--- src/rtl/pipe_stage_elastic.sv ---
// pipe_stage_elastic: elastic inter-stage pipeline register with a
// valid/ready handshake, a 2-entry skid buffer, synchronous flush and
// forced-NOP control on bubbles.
// Optional build macro PIPE_STAGE_STATS_EN adds the stall_cnt and
// bubble_cnt occupancy counters.
module pipe_stage_elastic #(
  parameter int unsigned    DP_W   = 133,
  parameter int unsigned    CR_W   = 5,
  parameter logic [CR_W-1:0] CR_NOP = '0
) (
  input  logic            clk,
  input  logic            rst,
  input  logic            flush,
  input  logic            in_valid,
  output logic            in_ready,
  input  logic [DP_W-1:0] in_dp,
  input  logic [CR_W-1:0] in_cr,
  output logic            out_valid,
  input  logic            out_ready,
  output logic [DP_W-1:0] out_dp,
  output logic [CR_W-1:0] out_cr
`ifdef PIPE_STAGE_STATS_EN
  ,
  output logic [31:0]     stall_cnt,
  output logic [31:0]     bubble_cnt
`endif
);

  typedef enum logic [1:0] {
    EMPTY = 2'd0,
    ONE   = 2'd1,
    TWO   = 2'd2
  } state_t;

  state_t state, state_nxt;

  logic [DP_W-1:0] main_dp, skid_dp;
  logic [CR_W-1:0] main_cr, skid_cr;
  logic            main_v;
  logic            in_fire, out_fire;
  logic            ld_main_in, ld_main_skid, ld_skid;

  // Valid bits are decoded from the registered state, so in_ready has
  // no combinational dependence on out_ready.
  assign main_v    = (state != EMPTY);
  assign in_ready  = (state != TWO);
  assign out_valid = main_v;
  assign out_dp    = main_dp;
  assign out_cr    = main_v ? main_cr : CR_NOP;

  assign in_fire   = in_valid & in_ready;
  assign out_fire  = main_v & out_ready;

  // State register; reset drops every in-flight entry at once.
  always_ff @(posedge clk or negedge rst) begin
    if (!rst) state <= EMPTY;
    else      state <= state_nxt;
  end

  // Next-state and entry-load decisions; flush overrides any accept.
  always_comb begin
    state_nxt    = state;
    ld_main_in   = 1'b0;
    ld_main_skid = 1'b0;
    ld_skid      = 1'b0;
    if (flush) begin
      state_nxt = EMPTY;
    end else begin
      case (state)
        EMPTY: begin
          if (in_fire) begin
            state_nxt  = ONE;
            ld_main_in = 1'b1;
          end
        end
        ONE: begin
          if (in_fire && out_fire) begin
            ld_main_in = 1'b1;
          end else if (in_fire) begin
            state_nxt = TWO;
            ld_skid   = 1'b1;
          end else if (out_fire) begin
            state_nxt = EMPTY;
          end
        end
        TWO: begin
          if (out_fire) begin
            state_nxt    = ONE;
            ld_main_skid = 1'b1;
          end
        end
        default: state_nxt = EMPTY;
      endcase
    end
  end

  // Main entry payload; holds its last value while invalid.
  always_ff @(posedge clk or negedge rst) begin
    if (!rst) begin
      main_dp <= '0;
      main_cr <= CR_NOP;
    end else if (ld_main_in) begin
      main_dp <= in_dp;
      main_cr <= in_cr;
    end else if (ld_main_skid) begin
      main_dp <= skid_dp;
      main_cr <= skid_cr;
    end
  end

  // Skid entry payload, captured only when main is blocked.
  always_ff @(posedge clk or negedge rst) begin
    if (!rst) begin
      skid_dp <= '0;
      skid_cr <= CR_NOP;
    end else if (ld_skid) begin
      skid_dp <= in_dp;
      skid_cr <= in_cr;
    end
  end

`ifdef PIPE_STAGE_STATS_EN
  // Saturating stall/bubble counters; flush does not touch them.
  always_ff @(posedge clk or negedge rst) begin
    if (!rst) begin
      stall_cnt  <= '0;
      bubble_cnt <= '0;
    end else begin
      if (main_v && !out_ready && (stall_cnt != '1))
        stall_cnt <= stall_cnt + 32'd1;
      if (!main_v && (bubble_cnt != '1))
        bubble_cnt <= bubble_cnt + 32'd1;
    end
  end
`endif

endmodule

--- config.mk ---
export PLATFORM = ihp-sg13g2
export DESIGN_NAME = pipe_stage_elastic
export DESIGN_NICKNAME = d
export VERILOG_FILES = /design/src/rtl/pipe_stage_elastic.sv
export SDC_FILE = /design/constraint.sdc
export NUM_CORES = 1
export LEC_CHECK = 0
export CAP_MARGIN = 20
export CORE_ASPECT_RATIO = 0.9
export CORE_MARGIN = 24
export CORE_UTILIZATION = 50
export DETAILED_ROUTE_END_ITERATION = 8
export DONT_BUFFER_PORTS = 1
export PLACE_DENSITY = 0.79
export SLEW_MARGIN = 20
export SYNTH_ARGS = -nofsm -noshare
export SYNTH_HDL_FRONTEND = slang
export SYNTH_SLANG_ARGS = --single-unit
--- constraint.sdc ---
create_clock -name clk -period 1.3 [get_ports clk]
set_input_delay 0.39 -clock clk [delete_from_list [all_inputs] [get_ports clk]]
set_output_delay 0.39 -clock clk [all_outputs]
set_load 0.01 [all_outputs]
# [After elaboration in Yosys (flattened, before gate mapping)]
# Index checks and enable logic that the tools add are counted.
[classes] bitwise=2 eq_ne=7 mux=22 reduce_logical=5
[op_table] operator="$mux 133" count=2
[op_table] operator="$mux 5" count=3
[op_table] operator="$mux 2" count=6
[op_table] operator="$mux 1" count=9
[op_table] operator="$ne 3x3->1 const B" count=3
[op_table] operator="$pmux 2 s3" count=1
[op_table] operator="$ne 4x4->1 const B" count=1
[op_table] operator="$reduce_and 4->1" count=1
[op_table] operator="$reduce_bool 2->1" count=2
[op_table] operator="$and 1x1->1" count=2
[op_table] operator="$eq 2x1->1 const B" count=1
[op_table] operator="$eq 2x2->1 const B" count=1
[op_table] operator="$logic_not 2->1" count=1
[op_table] operator="$ne 2x2->1 const B" count=1
[op_table] operator="$pmux 1 s2" count=1
[op_table] operator="$logic_and 1x1->1" count=1
[word_totals] in_bits=143 ff_bits=278 word_cells=41 out_inout_bits=140

# [Logic depth before layout (Yosys ltp)]
# Gate-level depths: netlist (run 1).
[logic_depth] depth_word=7 depth_mapped=8 ltp_nobuf=4

# [Least setup slack after synthesis (run 1)]
# No wires, ideal clock.
[synth_timing] path_type="in2reg" from="input port in_valid" to="register skid_dp[100]" setup_time_ps=122 path_slack_ps=65 path_buffers=2 stages=5 arrival_time_ps=1114 t_required_ps=1178 path_cell_list="nand2b_1 > nor4_2 > buf_8 > buf_16 > mux2_1"
[synth_between] elab_chain_cells=5 word_cells_on_any_way=6 classes_between="mux: 4; bitwise: 1; reduce/logical: 1"
[synth_rtl] element="from (decl)" line="14" text="input logic in_valid,"
[synth_rtl] element="$and 1x1->1 (*)" line="51" text="assign in_fire = in_valid & in_ready;"
[synth_rtl] element="$mux 1 / $logic_and 1x1->1 (equally long branches)" line="79, 77"
[synth_rtl] element="$mux 1 (*)" line="77" text="if (in_fire && out_fire) begin"
[synth_rtl] element="$mux 1 (*)" line="69" text="case (state)"
[synth_rtl] element="$mux 1 (*)" line="66" text="if (flush) begin"
[synth_rtl] element="to (signal assigned)" line="117" text="skid_dp <= in_dp;"
[synth_rtl] element="to (decl)" line="37" text="logic [DP_W-1:0] main_dp, skid_dp;"
# Every way passes the cells marked *; elsewhere a longest branch is shown, timed or not.
# A chain may end at the register's enable or synchronous reset.

# [Worst setup path after layout (run 1)]
[layout_timing] from="register state[1]" to="register skid_dp[28]"
[layout_between] elab_chain_cells=6 word_cells_on_any_way=10 classes_between="eq/ne: 2; mux: 4; bitwise: 2; reduce/logical: 2"
[layout_rtl] element="from (decl)" line="35" text="state_t state, state_nxt;"
[layout_rtl] element="from (signal assigned)" line="57" text="else state <= state_nxt;"
[layout_rtl] element="$ne 2x2->1 / $reduce_bool 2->1 (equally long branches)" line="46, 45"
[layout_rtl] element="$and 1x1->1, on equally long branches" line="51, 52"
[layout_rtl] element="$mux 1 / $logic_and 1x1->1 (equally long branches)" line="79, 77"
[layout_rtl] element="$mux 1" line="77"
[layout_rtl] element="$mux 1 (*)" line="69"
[layout_rtl] element="$mux 1 (*)" line="66"
# Marked as above.

==> impl_metrics.yaml, run 1 <==
die:
  fp.dieH_um: 243.8
  rows: 51
  start_util: 0.5080
  core-area_um2: 41920
  die_area_um2: 64730
  tap-cell-count: 0
  io_pins: 283
  die_x_um: 265.5
yosys:
  syn_area_um2: 21290
  avgSynthCellArea_um2: 22.85
  yosysSeqAreaShare: 0.6397
  syn-num-nets: 1075
  synth-seq-cells: 278
  ys.warnings.count: 1
  ys_types: 20
  syn_inst: 932
worst_setup_path:
  cp_slowest_cell: "dfrbpq_1"
  worstPathCellList: "nand2b_1 > nor4_2 > buf_8 > buf_4 > buf_8 > buf_4 > mux2_1"
  critPathMaxStageDelay_ns: 0.19
  path_max_fanout: 8
  path_buf_inv: 4
  cp.arrival_ns: 1.41
  crit_required_ns: 1.48
  critPathKind: "flop to flop"
  cp-start-kind: "flop"
  end_kind: "flop"
  cp_top_family: "buffers and inverters"
clocking:
  cts.sinks: 278
  htreeDepth: 3
  cts_buffer_depth: 3
  clock_latency_ns: 0.30
  cts_root_buffer: "buf_8"
  cts_tree: "built"
  clk_pin_slew_ns: 0.02
  cts-buffers-inserted: 44
sta:
  finalHoldViolCount: 0
  whs_ns: 0.1421
  drv_fanout: 0
  fmax_mhz: 808.5
  post-route-period-util: 0.9514
  max-slew-margin-rel: 0.8141
  fin_worst_skew_ns: 0.008507
  tightest_slew_ns: 0.4662
  fin_crit_ns: 1.237
  maxSlewViolCount: 0
  setup_viol: 0
grt:
  grtUsageTotal: 0.08706
  grt_pass1_vias: 8250
  grt_start_max_net_pins: 279
  grt_pass1_wl_mm: 64.30
  gr-total-overflow: 0
  antenna_found_initial: 0
drt:
  drt-initial-drc-count: 593
  wl_per_cell_um: 41.32
  vias: 7867
  drc: 0
  via_per_inst: 7.415
  top_layer_used: "Metal5"
  drtAntennaViolNets: 0
  wl_metal4_um: 626
  first_pass_iters: 5
  metal2_length_mm: 22.15
  wirelength_mm: 43.84
  wl_metal3_mm: 21.04
finish:
  fill_cells: 1952
  fin_cells: 1061
  drive_gt1_frac: 0.1536
  regArea_um2: 13620
  syn_to_final_growth_pct: 14.44
  most-common-layout-cells: "278 x dfrbpq_1, 139 x a22oi_1, 139 x o21ai_1"
  nets: 1200
  final_common_cell: "dfrbpq_1"
  antenna_cells: 0
  multi_input_area_um2: 6476
placed_design:
  portBuffers: 0
  dp_hpwl_mm: 32.52
  placed_cells: 1004
  gp_congestion: 0.5469
power_and_ir_drop:
  p_per_area_nw_per_um2: 983.3
  peakVddDrop_v: 0.01190
  leakagePower_nw: 1322
run_status:
  status: "finished clean"
job:
  cap_violations: 0
worst_hold_path:
  min_path_type: "input pin to flop"
-- layout make-up --
cell class,instances,area share
inverter,4,0.0008935
timing repair buffer,157,0.09106
clock buffer,49,0.08317
sequential,278,0.5589
multi-input combinational,572,0.2657
clock inverter,1,0.0002978
-- state kept, by name (all words and copies together) (netlist names) --
register,cells
skid_dp,133
skid_cr,5
state,2
out_dp,133
main_cr,5
-- routing by layer --
| layer | global-route usage | up-vias |
|---|---|---|
| Metal5 | 0 | - |
| Metal3 | 0.1485 | 138 |
| Metal1 | - | 3851 |
| Metal2 | 0.2053 | 3875 |
| Metal4 | 0.0001350 | 3 |
-- per-stage QoR --
stage                     power (W)  utilization  worst slack [ns]  instance area, µm²    TNS (ns)
after floorplan             0.01588            -           0.06466               21290           0
after global placement      0.01646       0.5298          -0.03422               22210     -0.6054
after detailed placement    0.01657       0.5305           -0.2265               22240      -5.279
after CTS                   0.02403       0.5794         0.0004016               24290           0
after global routing        0.02465       0.5814        -0.0007963               24370  -0.0007963
final                       0.02396       0.5814           0.06313               24370           0
-- synth_stat cells, drive strengths merged --
cell type	count	area (µm²)
o21ai	139	1261
nor2	2	14.52
nand2	139	1012
nand2b	1	9.072
a21oi	2	18.14
dfrbpq	278	13620
buf	78	1196
and2	1	9.072
nor3	2	18.14
a22oi	139	1508
nor2b	8	76.20
mux2	138	2504
inv	4	21.77
nor4	1	21.77
-- cell families (layout without fill, tap and decap cells) --
logic type,count (synthesis),after routing,share of synthesized area
buffers and inverters,82,211,0.05719
muxes,138,138,0.1176
and+or+nand+nor,154,154,0.05455
AOI/OAI and AO/OA,280,280,0.1309
DFF,278,278,0.6397
-- final timing paths --
path	startpoint	endpoint	slack, ns	depth (start not counted)
max	state[1]	skid_dp[28]	0.06	7
min	flush	state[0]	0.14	1
max reg2reg	state[1]	skid_dp[28]	0.06	7
min reg2reg	main_cr[1]	main_cr[1]	0.29	2
max in group asynchronous	rst	skid_dp[129]	0.72	0
min in group asynchronous	rst	out_dp[65]	0.20	0
-- worst register-to-register path: stages (launching register included) --
cell	delay [ns]
dfrbpq_1	0.19
nand2b_1	0.14
nor4_2	0.15
buf_8	0.13
buf_4	0.11
buf_8	0.10
buf_4	0.13
mux2_1	0.17
-- repair_timing --
item / in CTS / in global routing
pin swaps: 0 / 1
hold buffers: 0 / 0
setup endpoints to repair: 14 / 29
gates resized for setup: 5 / 5
setup buffers: 0 / 7
-- power breakdown --
group          switching (W)  internal, W  total, W
clock network        0.00248      0.00496   0.00745
logic               0.000577     0.000963   0.00154
registers           0.000942       0.0140    0.0150
Power figures use the tool's default switching activity.
==> run 2, diff against run 1 <==
Settings changed: ABC_AREA set to 1, PLACE_DENSITY 0.79 to 0.81.
Clock period 1.3 ns to 1 ns, I/O delays scaled along.
==> run 2 against run 1 <==
- the run now ends with setup timing unresolved
- total power up 38%
- synthesized cell count grew 64%
- highest routed layer unchanged
- first-iteration DRC count grew 35%
- critical path type unchanged
- utilization grew 6.5 points
- global-route usage grew 0.98 points
- largest cell class unchanged
- cell count rose by 63%
- sequential share of layout area shrank 11 points
- routed wire length grew 26%
- die area grew 11%
==> impl_metrics.yaml, run 2 <==
run_status:
  status: "complete, but fails checks"
  violations: "setup timing"
yosys:
  ys_top_cells_by_count: "287 x nand2_1, 278 x dfrbpq_1, 144 x nor2b_1"
  yosysMostFrequentCell: "nand2_1"
  ys.flop_type: "dfrbpq_1"
  synth-seq-cells: 278
  synth_area_leaders: "dfrbpq_1 56%, nand2_1 8.6%, nor2b_1 5.4%"
  yosysSeqAreaShare: 0.5618
  ys_types: 20
  synth_top_area_frac: 0.5618
  syn_inst: 1526
  ys.warnings.count: 1
  avgSynthCellArea_um2: 15.88
  syn_area_um2: 24240
  syn-num-nets: 1669
  yosysTopAreaCell: "dfrbpq_1"
worst_setup_path:
  worstPathCellList: "buf_2 > inv_2 > nand2_2 > nor2_2 > nand2b_2 > buf_16 > buf_16 > buf_16 > buf_8 > o21ai_1"
  path_max_fanout: 8
  end_kind: "flop"
  cp_slowest_cell: "dfrbpq_2"
  cp_common_cell: "buf_16"
  cp-start-kind: "flop"
  cp.arrival_ns: 1.37
  critPathMaxStageDelay_ns: 0.19
  crit_required_ns: 1.16
  path_buf_inv: 6
  critPathKind: "flop to flop"
  cp_top_family: "buffers and inverters"
finish:
  nets: 1873
  antenna_cells: 0
  multi_input_area_um2: 8894
  syn_to_final_growth_pct: 26.09
  stdcell_area_um2: 30570
  most-common-layout-cells: "276 x nand2_1, 276 x dfrbpq_1, 142 x inv_1"
  regArea_um2: 13620
  fill_cells: 2135
  postLayoutCoreUtil: 0.6459
  drive_gt1_frac: 0.2116
sta:
  timing.final.ws_setup_ns: -0.2162
  finalHoldViolCount: 0
  post-route-period-util: 1.216
  whs_ns: 0.1233
  rsz0062_at_grt: "true"
  fin_worst_skew_ns: 0.009418
  setup_viol: 279
  drv_fanout: 0
  maxSlewViolCount: 0
  fin_crit_ns: 1.216
  tightest_slew_ns: 0.4539
  max-slew-margin-rel: 0.8190
  fmax_mhz: 822.2
grt:
  antenna_found_initial: 0
  grt_pass1_vias: 11060
  grt_start_max_net_pins: 279
  grt_pass1_wl_mm: 81.76
  gr-total-overflow: 0
  grtUsageTotal: 0.09687
drt:
  metal2_length_mm: 29.22
  first_pass_iters: 6
  wl_metal4_mm: 1.361
  via_per_inst: 6.397
  wirelength_mm: 55.05
  drc: 0
  wl_per_cell_um: 31.75
  vias: 11090
  drtAntennaViolNets: 0
  wl_metal3_mm: 24.36
  drt-initial-drc-count: 803
power_and_ir_drop:
  p_seq_frac: 0.596
  p_per_area_nw_per_um2: 1080
  leakagePower_nw: 1341
  switching_share: 0.1833
  p_switching_w: 0.006050
  combPwrFrac: 0.108
  peakVddDrop_v: 0.01860
  p_int_w: 0.02695
  clkPwrFrac: 0.296
clocking:
  clock_latency_ns: 0.31
  cts_root_buffer: "buf_8"
  cts.sinks: 278
  cts-buffers-inserted: 44
  cts_buffer_depth: 3
  htreeDepth: 3
  cts_tree: "built"
  clk_pin_slew_ns: 0.03
die:
  core-area_um2: 47320
  die_x_um: 280.1
  tap-cell-count: 0
  io_pins: 283
  fp.dieH_um: 256.9
  start_util: 0.5122
  rows: 54
  die_area_um2: 71950
placed_design:
  dp_hpwl_mm: 39.49
  placed_area_um2: 25690
  gp_congestion: 0.5567
  portBuffers: 0
  dpl_worst_slack_ns: -0.5249
job:
  cap_violations: 0
worst_hold_path:
  min_path_type: "input pin to flop"
-- run 2: cell types whose count changed after synthesis, sizes merged, moves of 31 or more --
cell,change
nand2,+151
inv,+140
a22oi,-139
nand3,+139
nor2,+139
mux2,-138
nor3,+137
nor2b,+136
buf,+31
-- run 2: power by group through the flow --
stage	logic (W)	registers [W]	clock network (W)
floorplan	0.00229	0.0193	0
global placement	0.00280	0.0197	0
detailed placement	0.00296	0.0198	0
CTS	0.00338	0.0197	0.00982
global route	0.00387	0.0199	0.0102
finish	0.00355	0.0197	0.00978
-- run 2: worst register-to-register path: stages (launching register included) --
cell	delay, ns
dfrbpq_2	0.19
buf_2	0.09
inv_2	0.03
nand2_2	0.07
nor2_2	0.09
nand2b_2	0.12
buf_16	0.12
buf_16	0.08
buf_16	0.08
buf_8	0.08
o21ai_1	0.12
-- run 2: final timing paths --
| check | start | endpoint | slack [ns] | cells after the start |
|---|---|---|---|---|
| worst min register to register | skid_dp[63] | skid_dp[63] | 0.28 | 2 |
| worst max register to register | state[1] | skid_dp[89] | -0.22 | 10 |
| max in group asynchronous | rst | skid_dp[128] | 0.52 | 0 |
| worst min-delay path | in_dp[117] | skid_dp[117] | 0.12 | 2 |
| worst max-delay path | state[1] | skid_dp[89] | -0.22 | 10 |
| min in group asynchronous | rst | skid_dp[48] | 0.13 | 0 |
-- run 2: layer usage --
| layer | global-route usage | up-vias | share of wire |
|---|---|---|---|
| Metal1 | - | 5501 | - |
| Metal2 | 0.2391 | 5280 | 0.53 |
| Metal3 | 0.1558 | 300 | 0.44 |
| Metal4 | 0.0008365 | 11 | 0.025 |
| Metal5 | 0 | - | 0.0020 |
-- run 2: cells by family (layout without fill, tap and decap cells) --
group                  Yosys count  count (layout)  synth area share
flip-flops                     278             278            0.5618
buffers and inverters          253             461           0.09701
AO/OA/AOI/OAI                  139             139           0.05202
AND/OR/NAND/NOR                856             856            0.2891
-- run 2: per-stage QoR --
| step | total power [W] | std cells | setup TNS, ns |
|---|---|---|---|
| 6_report | 0.03300 | 1734 | -35.85 |
| 5_1_grt | 0.03399 | 1734 | -55.03 |
| 4_1_cts | 0.03289 | 1728 | -32.53 |
| 3_5_place_dp | 0.02272 | 1655 | -36.22 |
| 3_3_place_gp | 0.02250 | 1653 | -25.92 |
| 2_1_floorplan | 0.02156 | 1526 | 0 |
-- run 2: cell type report --
class / instances / area share
Timing Repair Buffer: 267 / 0.1709
Clock inverter: 1 / 0.0002374
Clock buffer: 49 / 0.06631
Multi-Input combinational cell: 995 / 0.2910
Sequential cell: 278 / 0.4457
Inverter: 144 / 0.02588
-- run 2: what timing repair did --
item	CTS	global route
pin swaps	40	42
cloned	0	0
hold buffers	0	0
endpoints found under the setup margin	199	283
setup buffers	25	7
gates resized for setup	217	72
==> run 3, diff against run 2 <==
Settings changed: SLEW_MARGIN 20 to not set.
Clock period 1 ns to 1.05 ns, I/O delays scaled along.
==> run 3 against run 2 <==
- the flow still finishes with violations (setup timing)
- clock power fell by 4.6%
- utilization grew 2.3 points
- sequential cell count is the same
- combinational power about the same
- die area did not move
- critical path type unchanged
- fmax is 9.1% lower
==> impl_metrics.yaml, run 3 (synthesis gave the netlist of run 2 again) <==
run_status:
  status: "complete, but fails checks"
  violations: "setup timing"
grt:
  antenna_found_initial: 0
  grtUsageTotal: 0.09254
  grt_pass1_wl_mm: 78.15
  grt_start_max_net_pins: 279
  gr-total-overflow: 0
  grt_pass1_vias: 10770
sta:
  fin_worst_skew_ns: 0.01263
  timing.final.ws_setup_ns: -0.2874
  rsz0062_at_grt: "true"
  maxSlewViolCount: 0
  drv_fanout: 0
  fmax_mhz: 747.7
  setup_viol: 285
  tightest_slew_ns: 0.2887
  finalHoldViolCount: 0
  fin_crit_ns: 1.337
  max-slew-margin-rel: 0.8849
  post-route-period-util: 1.274
  whs_ns: 0.1418
clocking:
  clk_pin_slew_ns: 0.03
  htreeDepth: 3
  cts_root_buffer: "buf_8"
  cts-buffers-inserted: 44
  cts_buffer_depth: 3
  cts.sinks: 278
  cts_tree: "built"
  ctsHoldBuffers: 0
  clock_latency_ns: 0.31
worst_setup_path:
  worstPathCellList: "buf_8 > buf_8 > inv_4 > nand2_2 > nor2_2 > nand2b_2 > buf_16 > buf_16 > buf_1 > o21ai_1"
  reg2reg_depth: 10
  cp_slowest_cell: "dfrbpq_2"
  critPathMaxStageDelay_ns: 0.20
  cp_num_cells: 10
  cp_top_family: "buffers and inverters"
  critPathKind: "flop to flop"
  path_buf_inv: 6
  cp.arrival_ns: 1.48
  end_kind: "flop"
  cp-start-kind: "flop"
  path_max_fanout: 8
  crit_required_ns: 1.19
drt:
  via_per_inst: 6.357
  drt-initial-drc-count: 667
  vias: 10970
  wirelength_mm: 55.77
  drtAntennaViolNets: 0
  drc: 0
  wl_per_cell_um: 32.31
  first_pass_iters: 5
placed_design:
  placed_area_um2: 25530
  portBuffers: 0
  gp_congestion: 0.5615
  dpl_worst_slack_ns: -0.2227
  dp_hpwl_mm: 39.19
power_and_ir_drop:
  total_power_w: 0.03157
  combPwrFrac: 0.111
  switching_share: 0.1825
  p_per_area_nw_per_um2: 997.8
  p_int_w: 0.02581
  p_seq_frac: 0.593
  p_switching_w: 0.005759
  clkPwrFrac: 0.296
  peakVddDrop_v: 0.01479
  leakagePower_nw: 1318
worst_hold_path:
  min_path_type: "input pin to flop"
  hold_depth: 2
die:
  die_area_um2: 71950
  die_x_um: 280.1
  io_pins: 283
  fp.dieH_um: 256.9
  core-area_um2: 47320
  rows: 54
  tap-cell-count: 0
  start_util: 0.5122
finish:
  drive_gt1_frac: 0.2057
  stdcell_area_um2: 31640
  most-common-layout-cells: "276 x dfrbpq_1, 272 x nand2_1, 141 x inv_1"
  nets: 1865
  syn_to_final_growth_pct: 30.52
  final_common_cell: "dfrbpq_1"
  antenna_cells: 0
job:
  cap_violations: 0
-- run 3: cell count changes in the layout (fill, tap and decap cells not counted), sizes merged --
cell / previous run / this run
buf: 316 / 308
-- run 3: final timing paths --
path | start | to | slack, ns
setup / recovery | state[1] | skid_cr[1] | -0.29
max in group asynchronous | rst | skid_dp[112] | 0.69
setup reg to reg | state[1] | skid_cr[1] | -0.29
hold reg to reg | skid_dp[26] | skid_dp[26] | 0.28
hold / removal | in_dp[22] | skid_dp[22] | 0.14
min in group asynchronous | rst | out_dp[47] | 0.15
-- run 3: final cells by class --
cell class / count / area (µm²)
clock buffers: 49 / 2027
clock inverters: 1 / 7.258
fillers: 2004 / 15690
inverters: 144 / 803.8
multi-input cells: 995 / 8689
flip-flops and latches: 278 / 13620
repair buffers: 259 / 6488
-- run 3: power groups by stage --
stage	sequential [W]	clock [W]	combinational [W]
2_1_floorplan	0.0183	0	0.00218
3_3_place_gp	0.0188	0	0.00267
3_5_place_dp	0.0188	0	0.00281
4_1_cts	0.0187	0.00933	0.00297
5_1_grt	0.0189	0.00974	0.00383
6_report	0.0187	0.00933	0.00352
-- run 3: metal layers --
| layer | track usage | routed length [µm] |
|---|---|---|
| Metal5 | 0 | 0 |
| Metal3 | 0.1526 | 24350 |
| Metal4 | 0.0001195 | 1633 |
| Metal2 | 0.2244 | 29780 |
-- run 3: per-stage QoR --
step | cells | setup TNS, ns | utilization
2_1_floorplan | 1526 | 0 | -
3_3_place_gp | 1630 | -22.10 | 0.5391
3_5_place_dp | 1632 | -26.74 | 0.5394
4_1_cts | 1693 | -27.43 | 0.6010
5_1_grt | 1726 | -61.80 | 0.6685
6_report | 1726 | -46.10 | 0.6685
-- run 3: what timing repair did --
| item | in CTS | in global routing |
|---|---|---|
| pin swaps | 15 | 120 |
| setup endpoints to repair | 147 | 284 |
| cloned | 0 | 0 |
| setup buffers | 11 | 41 |
| resized for setup | 99 | 276 |
